[config.mk]
export PLATFORM = ihp-sg13g2
export DESIGN_NAME = instruction_fetch_flat
export DESIGN_NICKNAME = d
export VERILOG_FILES = /design/src/rtl/cpu_defs.sv /design/src/rtl/instruction_fetch_if.sv /design/src/rtl/instruction_fetch_pc_register.sv /design/src/rtl/instruction_fetch.sv /design/src/flat_wrapper.sv
export SDC_FILE = /design/constraint.sdc
export NUM_CORES = 1
export LEC_CHECK = 0
export ABC_AREA = 0
export BUFFER_PORTS_ARGS = -buffer_cell sg13g2_buf_2
export CAP_MARGIN = 25
export CORE_AREA = 18 18 175 178
export CTS_CLUSTER_DIAMETER = 100
export CTS_CLUSTER_SIZE = 8
export DETAILED_ROUTE_END_ITERATION = 8
export DIE_AREA = 0 0 193 196
export GPL_TIMING_DRIVEN = 0
export PLACE_DENSITY_LB_ADDON = 0.2
export SYNTH_ARGS = -nofsm -noshare
export SYNTH_HDL_FRONTEND = slang
export SYNTH_SLANG_ARGS = --single-unit
export TNS_END_PERCENT = 10
[constraint.sdc]
create_clock -name clk -period 1.46 [get_ports clk]
set_clock_uncertainty 0.1 [all_clocks]
set_input_delay 0.146 -clock clk [delete_from_list [all_inputs] [get_ports clk]]
set_output_delay 0.146 -clock clk [all_outputs]
set_load 0.02 [all_outputs]
[src/rtl/cpu_defs.sv]
// rtl/cpu_defs.sv - shared widths, halt encoding and fetch state type for the CPU
package cpu_defs;

  localparam int unsigned WORD_W      = 32;
  localparam int unsigned INSTR_BYTES = 4;

  localparam logic [WORD_W-1:0] DEFAULT_HALT_WORD = 32'hFFFF_FFFF;

  // The unused 2'd3 encoding is folded back to BOOT by the fetch FSM.
  typedef enum logic [1:0] {
    FETCH_BOOT = 2'd0,
    FETCH_RUN  = 2'd1,
    FETCH_HALT = 2'd2
  } fetch_state_e;

  function automatic logic [WORD_W-1:0] word_align(input logic [WORD_W-1:0] addr);
    return {addr[WORD_W-1:2], 2'b00};
  endfunction

endpackage

[src/rtl/instruction_fetch_if.sv]
// rtl/instruction_fetch_if.sv - pc-to-instruction port between fetch and instructionMemory
interface instruction_fetch_if;
  import cpu_defs::*;

  logic [WORD_W-1:0] pc_out;
  logic [WORD_W-1:0] instruction_in;

  modport master (output pc_out, input  instruction_in);
  modport slave  (input  pc_out, output instruction_in);

endinterface

[src/rtl/instruction_fetch_pc_register.sv]
// rtl/instruction_fetch_pc_register.sv - program counter with async active-low reset and load enable
module pc_register
  import cpu_defs::*;
#(
  parameter logic [WORD_W-1:0] RESET_PC = 32'h0000_0000
) (
  input  logic              clk,
  input  logic              rst_n,
  input  logic              load_i,
  input  logic [WORD_W-1:0] pc_d_i,
  output logic [WORD_W-1:0] pc_q_o
);

  logic [WORD_W-1:0] pc_q;

  always_ff @(posedge clk or negedge rst_n) begin
    if (!rst_n) begin
      pc_q <= RESET_PC;
    end else if (load_i) begin
      pc_q <= pc_d_i;
    end
  end

  assign pc_q_o = pc_q;

endmodule

[src/rtl/instruction_fetch.sv]
// rtl/instruction_fetch.sv - fetch stage: PC ownership, instruction register, stall/redirect/halt control
module instruction_fetch
  import cpu_defs::*;
#(
  parameter logic [WORD_W-1:0] RESET_PC  = 32'h0000_0000,
  parameter logic [WORD_W-1:0] HALT_WORD = DEFAULT_HALT_WORD
) (
  input  logic                clk,
  input  logic                rst,
  input  logic                stall,
  input  logic                redirect,
  input  logic [WORD_W-1:0]   redirect_pc,
  instruction_fetch_if.master imem,
  output logic [WORD_W-1:0]   if_instruction,
  output logic [WORD_W-1:0]   if_pc,
  output logic [WORD_W-1:0]   if_pc_plus4,
  output logic                if_valid,
  output logic                halted,
  output logic [15:0]         fetch_count
);

  fetch_state_e      state_q, state_d;
  logic [WORD_W-1:0] pc_q, pc_d;
  logic              pc_load;
  logic [WORD_W-1:0] instr_q, instr_d;
  logic [WORD_W-1:0] if_pc_q, if_pc_d;
  logic              valid_q, valid_d;
  logic              halted_q, halted_d;
  logic [15:0]       count_q, count_d;

  pc_register #(
    .RESET_PC (RESET_PC)
  ) u_pc_register (
    .clk    (clk),
    .rst_n  (rst),
    .load_i (pc_load),
    .pc_d_i (pc_d),
    .pc_q_o (pc_q)
  );

  always_ff @(posedge clk or negedge rst) begin
    if (!rst) begin
      state_q  <= FETCH_BOOT;
      instr_q  <= '0;
      if_pc_q  <= '0;
      valid_q  <= 1'b0;
      halted_q <= 1'b0;
      count_q  <= '0;
    end else begin
      state_q  <= state_d;
      instr_q  <= instr_d;
      if_pc_q  <= if_pc_d;
      valid_q  <= valid_d;
      halted_q <= halted_d;
      count_q  <= count_d;
    end
  end

  always_comb begin
    state_d  = state_q;
    pc_load  = 1'b0;
    pc_d     = pc_q;
    instr_d  = instr_q;
    if_pc_d  = if_pc_q;
    valid_d  = valid_q;
    halted_d = halted_q;
    count_d  = count_q;

    case (state_q)
      FETCH_BOOT: begin
        state_d = FETCH_RUN;
        if (redirect) begin
          pc_load = 1'b1;
          pc_d    = word_align(redirect_pc);
        end
      end

      // Redirect beats stall; the flushed slot keeps the old if_instruction/if_pc.
      FETCH_RUN: begin
        if (redirect) begin
          pc_load = 1'b1;
          pc_d    = word_align(redirect_pc);
          valid_d = 1'b0;
        end else if (stall) begin
          pc_load = 1'b0;
        end else if (imem.instruction_in != HALT_WORD) begin
          instr_d = imem.instruction_in;
          if_pc_d = pc_q;
          valid_d = 1'b1;
          pc_load = 1'b1;
          pc_d    = pc_q + WORD_W'(INSTR_BYTES);
          count_d = count_q + 16'd1;
        end else begin
          state_d  = FETCH_HALT;
          valid_d  = 1'b0;
          halted_d = 1'b1;
        end
      end

      FETCH_HALT: begin
        valid_d  = 1'b0;
        halted_d = 1'b1;
        if (redirect) begin
          pc_load  = 1'b1;
          pc_d     = word_align(redirect_pc);
          halted_d = 1'b0;
          state_d  = FETCH_RUN;
        end
      end

      default: begin
        state_d = FETCH_BOOT;
      end
    endcase
  end

  assign imem.pc_out    = pc_q;
  assign if_instruction = instr_q;
  assign if_pc          = if_pc_q;
  assign if_pc_plus4    = if_pc_q + WORD_W'(INSTR_BYTES);
  assign if_valid       = valid_q;
  assign halted         = halted_q;
  assign fetch_count    = count_q;

endmodule
[src/flat_wrapper.sv]
// flat-port wrapper written by rule: the top's interface ports become plain ports
module instruction_fetch_flat import cpu_defs::*;
#(
  parameter logic [WORD_W-1:0] RESET_PC  = 32'h0000_0000,
  parameter logic [WORD_W-1:0] HALT_WORD = DEFAULT_HALT_WORD
)
  (clk, rst, stall, redirect, redirect_pc, if_instruction, if_pc, if_pc_plus4, if_valid, halted, fetch_count, imem_pc_out, imem_instruction_in);
  instruction_fetch_if imem_i ();
  input  logic clk;
  input  logic rst;
  input  logic stall;
  input  logic redirect;
  input  logic [WORD_W-1:0] redirect_pc;
  output logic [WORD_W-1:0] if_instruction;
  output logic [WORD_W-1:0] if_pc;
  output logic [WORD_W-1:0] if_pc_plus4;
  output logic if_valid;
  output logic halted;
  output logic [15:0] fetch_count;
  output wire logic [$bits(imem_i.pc_out)-1:0] imem_pc_out;
  input wire logic [$bits(imem_i.instruction_in)-1:0] imem_instruction_in;
  assign imem_pc_out = imem_i.pc_out;
  assign imem_i.instruction_in = imem_instruction_in;
  instruction_fetch #(.RESET_PC(RESET_PC), .HALT_WORD(HALT_WORD)) u_core (.clk(clk), .rst(rst), .stall(stall), .redirect(redirect), .redirect_pc(redirect_pc), .imem(imem_i), .if_instruction(if_instruction), .if_pc(if_pc), .if_pc_plus4(if_pc_plus4), .if_valid(if_valid), .halted(halted), .fetch_count(fetch_count));
endmodule
== Yosys cells after proc, flatten, opt, wreduce, memory -nomap -nowiden ==
Index checks and enable logic that the tools add are counted.

* Register bits after elaboration: 116

* Muxes and demuxes: 23
* Bitwise operators: 2
* Equality and inequality tests: 10
* Reduce and logical (&&, ||, !) cells: 9
* $add $sub $neg: 3

{| class="wikitable"
|+ Operators by type and width
! kind !! count
|-
| two-way mux 32 bit || 4
|-
| adder 32 x 3 -> 32 bit (second input constant) || 2
|-
| case mux 32 bit (2 select lines) || 1
|-
| inequality test 32 bit (second input constant) || 1
|-
| adder 16 x 1 -> 16 bit (second input constant) || 1
|-
| AND reduction 4 bit || 3
|-
| two-way mux 1 bit || 10
|-
| two-way mux 2 bit || 4
|-
| inequality test 2 bit (second input constant) || 4
|-
| case mux 1 bit (2 select lines) || 3
|-
| case mux 2 bit (3 select lines) || 1
|-
| AND reduction 5 bit || 1
|-
| nonzero test 2 bit || 2
|-
| inequality test 3 x 2 -> 1 bit (second input constant) || 1
|-
| inequality test 3 bit (second input constant) || 1
|-
| == test 2 x 1 -> 1 bit (second input constant) || 1
|-
| == test 2 bit (second input constant) || 1
|-
| zero test 2 bit || 1
|-
| inequality test 2 x 1 -> 1 bit (second input constant) || 1
|-
| inverter 1 bit || 2
|-
| AND reduction 2 bit || 1
|-
| OR reduction 2 bit || 1
|}

== Longest topological paths before layout ==
Gate-level depths: netlist (run 1).

* Depth after elaboration: 6
* Depth in mapped cells: 8
* Mapped depth without buffers: 5

== Modules after synthesis ==
Synthesis (run 1) repeated with hierarchy kept, for this count alone.

* Cells, all modules: 724
* Area, all modules: 12517.0 um^2

{| class="wikitable"
|+ By module, submodules not included
! module !! area an instance (um^2) !! instances !! cells each
|-
| instruction_fetch || 10183.7 || 1 || 656
|-
| pc_register || 2333.3 || 1 || 68
|}

== Least setup slack after synthesis (run 1) ==
Ideal clock, no wire load.

* Kind: register -> output
* Start: reg u_core.if_pc_q[2], in the netlist u_core.if_pc[2]
* End: out if_pc_plus4[28]
* Slack: -0.139 ns
* Cell stages (with the launch flop): 9
* Arrival: 1.353 ns
* Required time: 1.214 ns
* Path through: dfrbpq_1 buf_4 nand4_1 buf_1 nor4_2 and2_1 buf_8 and4_1 xor2_1

* Cells in the longest elaborated chain, start to end: 1

{| class="wikitable"
|+ RTL lines
! item !! RTL line !! text
|-
| from (decl) || instruction_fetch.sv:26 || <nowiki>logic [WORD_W-1:0] if_pc_q, if_pc_d;</nowiki>
|-
| from (signal assigned) || instruction_fetch.sv:52 || <nowiki>if_pc_q <= if_pc_d;</nowiki>
|-
| adder 32 x 3 -> 32 bit || instruction_fetch.sv:120 || <nowiki>assign if_pc_plus4 = if_pc_q + WORD_W'(INSTR_BYTES);</nowiki>
|-
| to (decl) || flat_wrapper.sv:16 || <nowiki>output logic [WORD_W-1:0] if_pc_plus4;</nowiki>
|}

Every way passes these cells.

== Worst setup path in the final report (run 1) ==
* Start: reg u_core.if_pc_q[2], in the netlist u_core.if_pc[2]
* End: out if_pc_plus4[29]

Same word-level chain as after synthesis.

==> results of run 1 <==
==> per-layer routing <==
layer | vias up | part of all wire (%)
Metal5 | - | 0.24
Metal4 | 10 | 7.2
Metal3 | 360 | 41
Metal2 | 3225 | 51
Metal1 | 3231 | -
==> stage by stage <==
| step | util, % | std cells |
|---|---|---|
| final | 67.0 | 1051 |
| after global routing | 67.0 | 1051 |
| after CTS | 65.3 | 1034 |
| after detailed placement | 56.0 | 922 |
| after global placement | 54.4 | 866 |
| after floorplan | - | 661 |
==> final timing paths <==
path                       cells after the start  slack, ns                      startpoint                         endpoint
max in group asynchronous                      6       0.21                             rst                 u_core.if_pc[28]
min in group asynchronous                      3       0.22                             rst         u_core.if_instruction[5]
min reg2reg                                    1       0.18          u_core.fetch_count[15]           u_core.fetch_count[15]
max                                            9      -0.37                 u_core.if_pc[2]                  if_pc_plus4[29]
max reg2reg                                    9      -0.16  u_core.u_pc_register.pc_q_o[2]  u_core.u_pc_register.pc_q_o[24]
min                                            3       0.05                  redirect_pc[2]   u_core.u_pc_register.pc_q_o[2]
==> cell usage after synthesis, types with 20 or more instances <==
master           instances
sg13g2_a21oi_1          37
sg13g2_and2_1           20
sg13g2_dfrbpq_1        112
sg13g2_nor2_1           23
sg13g2_mux2_1           62
sg13g2_inv_1            23
sg13g2_nand4_1          41
sg13g2_nand3_1          43
sg13g2_o21ai_1          43
sg13g2_xnor2_1          37
sg13g2_buf_1            37
sg13g2_nand2_1          27
==> sequential cells by signal, indices dropped and copies added (netlist names) <==
signal,flops
u_core.state_q,2
u_core.if_pc,30
u_core.if_instruction,32
u_core.if_valid,1
u_core.fetch_count,16
u_core.halted,1
u_core.u_pc_register.pc_q_o,30
==> power by group <==
group | internal [mW] | switching, mW
clock | 1.75 | 0.908
combinational | 1.12 | 1.29
sequential | 4.77 | 0.329
==> logic make-up (layout without fill, tap and decap cells) <==
family,after synthesis,after routing
AO/OA/AOI/OAI,119,119
other,1,6
XOR/XNOR,45,45
multiplexers,62,62
flip-flops,112,112
AND/OR/NAND/NOR,223,223
buffers and inverters,94,484
==> final cells by class <==
class / instances / area (um2)
multi-input combinational: 449 / 5310
inverter: 23 / 125
timing repair buffer: 361 / 3950
fill: 1187 / 8210
sequential: 112 / 5510
clock buffer: 31 / 851
tie: 6 / 43.5
buffer: 69 / 849
==> placed cells by master (no fill, tap or decap), types with 32 or more instances in the layout <==
cell,synthesis,routed
sg13g2_buf_1,37,104
sg13g2_o21ai_1,43,43
sg13g2_buf_8,11,32
sg13g2_xnor2_1,37,37
sg13g2_a21oi_1,37,32
sg13g2_nand3_1,43,43
sg13g2_nand4_1,41,41
sg13g2_buf_2,16,228
sg13g2_dfrbpq_1,112,98
sg13g2_dlygate4sd3_1,0,58
sg13g2_mux2_1,62,62
==> what timing repair did <==
action	CTS	global route
setup endpoints to repair	130	118
resized for setup	84	43
endpoints found under the hold margin	57	1
pin swaps	23	19
hold buffers	57	1
setup buffers	25	18
==> worst register-to-register path: cells and delay by family (launching register included) <==
kind | cells | stage delay [ns]
simple gates | 3 | 0.56
compound gates | 2 | 0.22
flops | 1 | 0.19
buf+inv | 4 | 0.43
==> run summary, run 1 <==
PWR
----------------------------------------------------------------------------------------
Overall power after layout                                                       10.2 mW
Worst voltage drop across the vdd grid                                           10.2 mV
Cell area power density                                                       611 nW/um2
Leak pwr                                                                          659 nW

DETAILED ROUTING
----------------------------------------------------------------------------------------
Final routed DRC violation total                                                       0
Metal2 routed wirelength after detailed routing                                 17300 um
DR iter-0 viols                                                                      534
DR WL Metal3                                                                    13900 um
First drt pass iteration count                                                         5
DRT antenna net count                                                                  0
Drt wl/cell                                                                      32.1 um
Number of vias per cell after detailed routing                                      6.49
Detail Route Metal4 WL                                                           2440 um
Total vias in the final route                                                       6826
DRT Wirelength                                                                  33700 um

SETUP PATH
----------------------------------------------------------------------------------------
Buffering stage count on the worst path with inverters included                        4
Maximum net fanout on the critical path                                                4
CP max-delay cell                                                           sg13g2_and4_1
Crit path kind                                                              flip-flop to output pin
Endpoint type of the worst setup path                                         output pin
Worst path max stage delay                                                       0.20 ns
Cell family with the largest share of critical-path delay                   simple AND/OR/NAND/NOR gates
Arrival time at the worst endpoint                                               1.59 ns
Crit path cell chain                                                        nand4_1 > buf_2 > buf_4 > nor3_2 > and4_1 > buf_8 > nand4_1 > xnor2_1 > buf_2
Worst Setup Start Kind                                                         flip-flop
Data required time at the worst endpoint                                         1.21 ns

GLOBAL ROUTING
----------------------------------------------------------------------------------------
Antenna violations before repair                                                       0
Most congested layer reported by global routing                                   Metal2
Metal2 routing resource usage after global routing                                 29.4%
Maximum number of pins on one net before global-route repair                          17
Global-route wire length before repair                                          49000 um
Global-route usage over all layers                                                 11.4%
Global routing usage on Metal3                                                     16.8%
Global routing usage on Metal4                                                    0.589%
Vias in the first global route                                                      6633
Leftover overflow at the end of global routing                                         0

FLOORPLAN
----------------------------------------------------------------------------------------
Boundary pin count                                                                   214
Effective utilization at floorplan                                                 46.7%
Die area                                                                       37800 um2
Well tap count                                                                         0
Die span in x                                                                     193 um
Total core area                                                                24800 um2
Row count                                                                             42
Vertical die dimension                                                            196 um

STA
----------------------------------------------------------------------------------------
Total of endpoints with negative setup slack in the final report                      85
Transition at the pin with the smallest max-transition slack                    0.583 ns
Fin crit period                                                                  1.83 ns
RSZ-0062 raised after global routing                                                 yes
Share of the clock period used by the worst path after layout                       126%
Max-slew violation total from the final report                                         0
Remaining max-slew budget at the tightest pin                                      76.8%
Sum of negative setup slack                                                     -7.24 ns
Number of hold-slack violations in the final timing report                             0
Worst hold slack after final layout                                            0.0500 ns
Timing-limited maximum frequency                                               0.546 GHz
Max-fanout violation count                                                             1
PnR worst setup slack                                                          -0.373 ns

CTS
----------------------------------------------------------------------------------------
Clk slew on worst S/H paths                                                      0.03 ns
Root buffer selected by CTS                                                 sg13g2_buf_8
Clock Path Buffers                                                                     2
CTS HTree Levels                                                                       4
Clock insertion delay at the later pin of the skew report                        0.30 ns
CTS tree                                                                           built
Number of CTS-inserted buffers                                                        17
Number of clock sinks                                                                112

PLACEMENT
----------------------------------------------------------------------------------------
Total half-perimeter wirelength after legalization and detailed placement       25800 um
Post-place setup slack                                                          -1.11 ns
Placed inst area                                                               13900 um2
Port bufs                                                                            205
Placer's final routability congestion estimate                                     0.515

SYNTH
----------------------------------------------------------------------------------------
Share of the synthesized netlist area taken by xor and xnor gates                  5.63%
Synthesized area divided by synthesized cell count                              17.7 um2
Share of the synthesized area in the top cell type                                 47.3%
Prevailing post-synth register cell                                         sg13g2_dfrbpq_1
Area leader, netlist                                                        sg13g2_dfrbpq_1
Simple-gate share of the synthesized area                                          19.1%
Multiplexer area fraction after synthesis                                          9.69%
Main combinational cell family by area after synthesis                      simple AND/OR/NAND/NOR gates
Part of the Yosys area used for sequential elements                                47.3%
Post-Syn Area                                                                  11600 um2
Syn. warnings                                                                          1
Post-synth cell types                                                                 34
Synth top area cells                                                        sg13g2_dfrbpq_1 (47%), sg13g2_mux2_1 (9.7%), sg13g2_xnor2_1 (4.6%), sg13g2_nand4_1 (3.8%), sg13g2_nand3_1 (3.4%)
Synthesized instance count                                                           656
Number of storage elements in the synthesis netlist                                  112
Complex-gate fraction of the synthesized area                                      10.5%

LAYOUT
----------------------------------------------------------------------------------------
P&R area growth vs syn                                                             43.3%
Antenna cell count                                                                     0
Share of layout cells above drive strength 1                                       32.6%
Non-Filler Cell Area, Final                                                    16600 um2
Final net count                                                                     1107

RUN STATUS
----------------------------------------------------------------------------------------
Outcome                                                                     complete, but fails checks
Violations in the final reports                                             max-fanout violations, negative setup slack

HOLD PATH
----------------------------------------------------------------------------------------
Classification of the worst-slack hold path                                 input port to flip-flop

JOB
----------------------------------------------------------------------------------------
Count of max-cap constraint violations                                                 0

Note: power is estimated with default switching activity, not from simulation.
==> run 2, diff against run 1 <==
- CORE_AREA: 18 18 175 178 -> 24 24 171 174
- DIE_AREA: 0 0 193 196 -> 0 0 195 198
- clock period: 1.46 -> 2.36 ns (I/O delays scaled with it)
==> run 2 against run 1 <==
Against the previous run:
- the run ends with max-fanout violations unresolved
- sequential power shrank 38%
- clock-buffer cell count shrank 14
- critical path type unchanged
- design area fell by 12%
- hold slack worse by 0.0091 ns
- power decreased by 41%
- die area up 2.1%
- sequential cell count unchanged
- sequential share of layout area increased by 4.3 points
==> run summary, run 2 (same netlist as run 1, synthesis figures left out) <==
DETAILED ROUTING
----------------------------------------------------------------------------------------
Final routed DRC violation total                                                       0   unchanged
DR iter-0 viols                                                                      531   -0.56%
First drt pass iteration count                                                         5   unchanged
Total vias in the final route                                                       6209   -9.0%
DRT Wirelength                                                                  32100 um   -4.9%
DRT antenna net count                                                                  0   unchanged
Number of vias per cell after detailed routing                                      6.61   +1.8%
Drt wl/cell                                                                      34.2 um   +6.5%

LAYOUT
----------------------------------------------------------------------------------------
Most common library cell in the layout ignoring fill and taps               sg13g2_buf_2
Number of filler cells placed in the layout                                         1001   -16%
P&R area growth vs syn                                                             26.4%
Highest-count cells in the layout ignoring fill and taps                    sg13g2_buf_2 (222), sg13g2_dfrbpq_1 (112), sg13g2_buf_1 (91), sg13g2_mux2_1 (62)
Antenna cell count                                                                     0   unchanged
Flip-flop count of the largest register, all copies and words added                   32   unchanged
Fin util                                                                           67.8%   +0.80 points
Final net count                                                                     1009   -8.9%
Share of layout cells above drive strength 1                                       28.5%   -4.1 points

SETUP PATH
----------------------------------------------------------------------------------------
Most numerous cell on the critical path                                     sg13g2_nand4_1
Maximum net fanout on the critical path                                                6   +2
Worst setup slack for register-to-register paths                                 0.48 ns   +0.64 ns
Crit path kind                                                              flip-flop to output pin
Worst Setup Start Kind                                                         flip-flop
CP max-delay cell                                                           sg13g2_nor4_2
Arrival time at the worst endpoint                                               1.86 ns   +0.27 ns
Endpoint type of the worst setup path                                         output pin
Crit path cell chain                                                        nand4_1 > nor4_2 > and2_1 > buf_8 > nand4_1 > xnor2_1 > buf_2
Data required time at the worst endpoint                                         2.02 ns   +0.81 ns
Worst path max stage delay                                                       0.34 ns   +0.14 ns

CTS
----------------------------------------------------------------------------------------
Number of clock sinks                                                                112   unchanged
Clk slew on worst S/H paths                                                      0.03 ns   about the same
CTS tree                                                                           built
Post-CTS setup buffer count                                                            0   -100%
Root buffer selected by CTS                                                 sg13g2_buf_8
Clock insertion delay at the later pin of the skew report                        0.29 ns   about the same
Number of CTS-inserted buffers                                                        17   unchanged
Clock Path Buffers                                                                     2   unchanged
CTS HTree Levels                                                                       4   unchanged

GLOBAL ROUTING
----------------------------------------------------------------------------------------
Vias in the first global route                                                      6183   -6.8%
Antenna violations before repair                                                       0   unchanged
Global-route usage over all layers                                                 10.8%   -0.59 points
Global routing usage on Metal3                                                     16.9%   +0.044 points
Global-route wire length before repair                                          47000 um   -4.2%
Leftover overflow at the end of global routing                                         0   unchanged
Global routing usage on Metal4                                                    0.323%   -0.27 points
Most congested layer reported by global routing                                   Metal2
Maximum number of pins on one net before global-route repair                          17   unchanged
Metal2 routing resource usage after global routing                                 27.3%   -2.1 points

HOLD PATH
----------------------------------------------------------------------------------------
Classification of the worst-slack hold path                                 input port to flip-flop

STA
----------------------------------------------------------------------------------------
Share of the clock period used by the worst path after layout                      93.1%
Remaining max-slew budget at the tightest pin                                      78.3%   +1.6 points
Timing-limited maximum frequency                                               0.455 GHz
Worst hold slack after final layout                                            0.0410 ns   -0.00908 ns
Max-fanout violation count                                                             1   unchanged
Number of hold-slack violations in the final timing report                             0   unchanged
Fin crit period                                                                  2.20 ns
Max-slew violation total from the final report                                         0   unchanged
Total of endpoints with negative setup slack in the final report                       0   -100%
RSZ-0062 raised after global routing                                                  no
Transition at the pin with the smallest max-transition slack                    0.543 ns   -0.0394 ns

FLOORPLAN
----------------------------------------------------------------------------------------
Vertical die dimension                                                            198 um   +1.0%
Row count                                                                             39   -7.1%
Boundary pin count                                                                   214   unchanged
Well tap count                                                                         0   unchanged
Total core area                                                                21700 um2   -13%
Die area                                                                       38600 um2   +2.1%
Effective utilization at floorplan                                                 53.6%   +6.9 points
Die span in x                                                                     195 um   +1.0%

PWR
----------------------------------------------------------------------------------------
Leak pwr                                                                          552 nW   -16%
Overall power after layout                                                       6.03 mW   -41%
Worst voltage drop across the vdd grid                                           6.96 mV   -31%
Cell area power density                                                       411 nW/um2   -33%

PLACEMENT
----------------------------------------------------------------------------------------
Total half-perimeter wirelength after legalization and detailed placement       26600 um   +2.9%
Placer's final routability congestion estimate                                     0.623   +21%
Port bufs                                                                            205   unchanged

RUN STATUS
----------------------------------------------------------------------------------------
Violations in the final reports                                             max-fanout violations
Outcome                                                                     complete, but fails checks

JOB
----------------------------------------------------------------------------------------
Count of max-cap constraint violations                                                 0   unchanged

-- run 2: cell count changes in the layout (fill, tap and decap cells not counted), sizes merged --
cell,delta
buf,-55
dlygate4sd3,-57
-- run 2: per-stage QoR --
stage | std cells | instance area [um2] | setup slack (ns) | setup TNS (ns)
finish | 939 | 14700 | 0.163 | 0
global route | 939 | 14700 | 0.0311 | 0
CTS | 938 | 14700 | 0.0359 | 0
detailed placement | 921 | 13900 | -0.271 | -10.69
global placement | 866 | 13500 | 0.426 | 0
floorplan | 661 | 11600 | 0.671 | 0
-- run 2: final cells by class --
type | instances | area (um2) | area share, %
Sequential cell | 112 | 5490 | 37.4
Tie cell | 6 | 43.5 | 0.297
Buffer | 71 | 775 | 5.28
Timing Repair Buffer | 261 | 2280 | 15.5
Inverter | 23 | 125 | 0.853
Multi-Input combinational cell | 449 | 5210 | 35.5
Clock buffer | 17 | 749 | 5.11
-- run 2: worst paths after layout --
path / from / end / depth (start not counted)
worst min-delay path: imem_instruction_in[19] / u_core.if_instruction[19] / 2
worst max-delay path: u_core.if_pc[7] / if_pc_plus4[24] / 7
min in group asynchronous: rst / u_core.if_pc[16] / 2
max in group asynchronous: rst / u_core.fetch_count[14] / 5
worst max register to register: u_core.state_q[0] / u_core.if_pc[11] / 11
worst min register to register: u_core.fetch_count[15] / u_core.fetch_count[15] / 1
-- run 2: timing repair --
| action | CTS | global route |
|---|---|---|
| hold buffers | 0 | 1 |
| setup endpoints to repair | 0 | 48 |
| gates resized for setup | 0 | 1 |
| hold endpoints to repair | 0 | 1 |
-- run 2: report_power, final --
group	switching, mW	internal (mW)	total, mW
Combinational	0.761	0.576	1.34
Clock	0.528	1.01	1.54
Sequential	0.211	2.94	3.15
-- run 2: metal layers --
metal	vias up	wire, um
Metal2	2906	15700
Metal1	3002	-
Metal5	-	53
Metal4	9	2050
Metal3	292	14300
-- run 2: critical path, delay by kind of cell (launching register included) --
family / cells / cell delay (ns)
xor+xnor: 1 / 0.13
buf+inv: 2 / 0.19
flops: 1 / 0.24
simple gates: 4 / 0.99
==> run 3, diff against run 2 <==
- CORE_AREA: 24 24 171 174 -> 24 24 241 244
- CTS_BUF_LIST: not set -> sg13g2_buf_4 sg13g2_buf_8 sg13g2_buf_16
- DIE_AREA: 0 0 195 198 -> 0 0 265 268
==> run 3 against run 2 <==
Against the previous run:
- the flow still finishes with violations (max-fanout violations)
- combinational power is essentially flat
- critical path depth grew 1
- largest cell class unchanged
- highest routed layer is now Metal4
- global-route usage shrank 3.8 points
- core utilization shrank 36 points
- non-clock buffer count grew 9
==> run summary, run 3 (same netlist as run 1, synthesis figures left out) <==
JOB
----------------------------------------------------------------------------------------
Count of max-cap constraint violations                                                 0   unchanged

HOLD PATH
----------------------------------------------------------------------------------------
Classification of the worst-slack hold path                                 input port to flip-flop

GLOBAL ROUTING
----------------------------------------------------------------------------------------
Antenna violations before repair                                                       0   unchanged
Maximum number of pins on one net before global-route repair                          17   unchanged
Global-route usage over all layers                                                 7.00%   -3.8 points
Global-route wire length before repair                                          53900 um   +15%
Vias in the first global route                                                      6389   +3.3%
Leftover overflow at the end of global routing                                         0   unchanged

RUN STATUS
----------------------------------------------------------------------------------------
Outcome                                                                     complete, but fails checks
Violations in the final reports                                             max-fanout violations

SETUP PATH
----------------------------------------------------------------------------------------
Endpoint type of the worst setup path                                         output pin
Crit path kind                                                              flip-flop to output pin
Cells on worst reg2reg path                                                           11   unchanged
Arrival time at the worst endpoint                                               1.81 ns   -0.05 ns
Buffering stage count on the worst path with inverters included                        3   +1
CP max-delay cell                                                           sg13g2_nor4_2
Worst Setup Start Kind                                                         flip-flop
Crit path cell chain                                                        buf_8 > nand4_1 > nor4_2 > and2_1 > buf_8 > nand4_1 > xnor2_1 > buf_2
CP Launch Point                                                             u_core.if_pc[6]
Maximum net fanout on the critical path                                                6   unchanged
Critical path destination                                                   if_pc_plus4[22]
Cell family with the largest share of critical-path delay                   simple AND/OR/NAND/NOR gates
Data required time at the worst endpoint                                         2.02 ns   about the same
Worst path max stage delay                                                       0.30 ns   -0.04 ns
R2r endpoint                                                                u_core.if_pc[16]
Worst setup slack for register-to-register paths                                 0.39 ns   -0.09 ns
Path length in cells of the critical path                                              8   +1
Launching point of the worst reg2reg path                                   u_core.state_q[0]

CTS
----------------------------------------------------------------------------------------
CTS HTree Levels                                                                       4   unchanged
Number of clock sinks                                                                112   unchanged
Clock insertion delay at the later pin of the skew report                        0.30 ns   about the same
CTS tree                                                                           built
Number of CTS-inserted buffers                                                        17   unchanged
Root buffer selected by CTS                                                 sg13g2_buf_8
Clock Path Buffers                                                                     2   unchanged
Clk slew on worst S/H paths                                                      0.03 ns   about the same

FLOORPLAN
----------------------------------------------------------------------------------------
Row count                                                                             57   +46%
Effective utilization at floorplan                                                 24.8%   -29 points
Total core area                                                                46700 um2   +120%
Vertical die dimension                                                            268 um   +35%
Die area                                                                       71000 um2   +84%
Boundary pin count                                                                   214   unchanged
Well tap count                                                                         0   unchanged
Die span in x                                                                     265 um   +36%

DETAILED ROUTING
----------------------------------------------------------------------------------------
Total vias in the final route                                                       6015   -3.1%
DR iter-0 viols                                                                      322   -39%
Final routed DRC violation total                                                       0   unchanged
Topmost layer with routed signal wires                                            Metal4
Detail Route Metal4 WL                                                           1020 um   -50%
Metal2 routed wirelength after detailed routing                                 19100 um   +21%
DRT antenna net count                                                                  0   unchanged
First drt pass iteration count                                                         5   unchanged
Number of vias per cell after detailed routing                                      6.34   -4.0%
Drt wl/cell                                                                      40.1 um   +17%
DR WL Metal3                                                                    17900 um   +26%
DRT Wirelength                                                                  38000 um   +18%

LAYOUT
----------------------------------------------------------------------------------------
Non-Filler Cell Area, Final                                                    14800 um2   +0.85%
Antenna cell count                                                                     0   unchanged
Post-route non-filler standard cell count                                            948   +0.96%
Flip-flop count of the largest register, all copies and words added                   32   unchanged
Share of layout cells above drive strength 1                                       28.6%   +0.045 points
Most common library cell in the layout ignoring fill and taps               sg13g2_buf_2
Highest-count cells in the layout ignoring fill and taps                    sg13g2_buf_2 (224), sg13g2_dfrbpq_1 (111), sg13g2_buf_1 (92), sg13g2_mux2_1 (62)
Number of filler cells placed in the layout                                         3123   +210%
P&R area growth vs syn                                                             27.5%
Final net count                                                                     1018   +0.89%

STA
----------------------------------------------------------------------------------------
Max-slew violation total from the final report                                         0   unchanged
Timing-limited maximum frequency                                               0.466 GHz   +2.4%
Worst hold slack after final layout                                            0.0400 ns   -0.000942 ns
Max-fanout violation count                                                             1   unchanged
Total of endpoints with negative setup slack in the final report                       0   unchanged
Remaining max-slew budget at the tightest pin                                      76.8%   -1.6 points
Transition at the pin with the smallest max-transition slack                    0.583 ns   +0.0395 ns
Share of the clock period used by the worst path after layout                      90.9%   -2.2 points
Number of hold-slack violations in the final timing report                             0   unchanged
Fin crit period                                                                  2.14 ns   -0.0524 ns
RSZ-0062 raised after global routing                                                  no

PLACEMENT
----------------------------------------------------------------------------------------
# placed instances                                                                   922   +0.11%
Total half-perimeter wirelength after legalization and detailed placement       31500 um   +18%
Placer's final routability congestion estimate                                     0.515   -17%
Port bufs                                                                            205   unchanged
Placed inst area                                                               13900 um2   about the same

PWR
----------------------------------------------------------------------------------------
Overall power after layout                                                       6.10 mW   +1.2%
Worst voltage drop across the vdd grid                                           6.79 mV   -2.4%
Leak pwr                                                                         2080 nW   +280%
Cell area power density                                                       412 nW/um2   +0.34%

==> run 3: cell types whose count changed in the layout (fill, tap and decap cells not counted), sizes merged <==
| cell | before | now |
|---|---|---|
| dlygate4sd3 | 1 | 7 |
| buf | 348 | 351 |
==> run 3: timing repair <==
action | CTS | global route
gates resized for setup | 0 | 3
hold endpoints to repair | 5 | 2
setup endpoints to repair | 48 | 38
setup buffers | 2 | 0
hold buffers | 5 | 2
pin swaps | 1 | 3
==> run 3: worst min-delay path by stage <==
| stage | startpoint | endpoint | cells past startpoint |
|---|---|---|---|
| 2_1_floorplan | u_core.fetch_count[15] | u_core.fetch_count[15] | 1 |
| 3_3_place_gp | u_core.fetch_count[15] | u_core.fetch_count[15] | 1 |
| 3_5_place_dp | u_core.fetch_count[15] | u_core.fetch_count[15] | 1 |
| 4_1_cts | imem_instruction_in[19] | u_core.if_instruction[19] | 2 |
| 5_1_grt | imem_instruction_in[19] | u_core.if_instruction[19] | 2 |
| 6_report | imem_instruction_in[11] | u_core.if_instruction[11] | 2 |
==> run 3: power by group <==
group	internal (mW)	switching, mW
Sequential	2.94	0.207
Clock	1.02	0.579
Combinational	0.583	0.776
Total	4.54	1.56
==> run 3: metrics by stage <==
step                      util [%]  TNS (ns)  setup WS (ns)
after floorplan                  -         0          0.671
after global placement        28.9         0          0.154
after detailed placement      29.8    -20.42         -0.475
after CTS                     31.6         0         0.0207
after global routing          31.7         0         0.0140
final                         31.7         0          0.215
==> run 3: area by class of cell <==
type / count / area [um2] / area share (%)
timing repair buffer: 270 / 2400 / 16.2
multi-input combinational: 449 / 5210 / 35.2
tie: 6 / 43.5 / 0.294
buffer: 71 / 777 / 5.25
clock buffer: 17 / 749 / 5.06
inverter: 23 / 125 / 0.846
sequential: 112 / 5490 / 37.1
==> run 3: per-layer routing <==
layer   vias up  GRT usage (%)
Metal5        -              0
Metal4        0         0.0901
Metal3      122           11.8
Metal2     2865           16.5
Metal1     3028              -
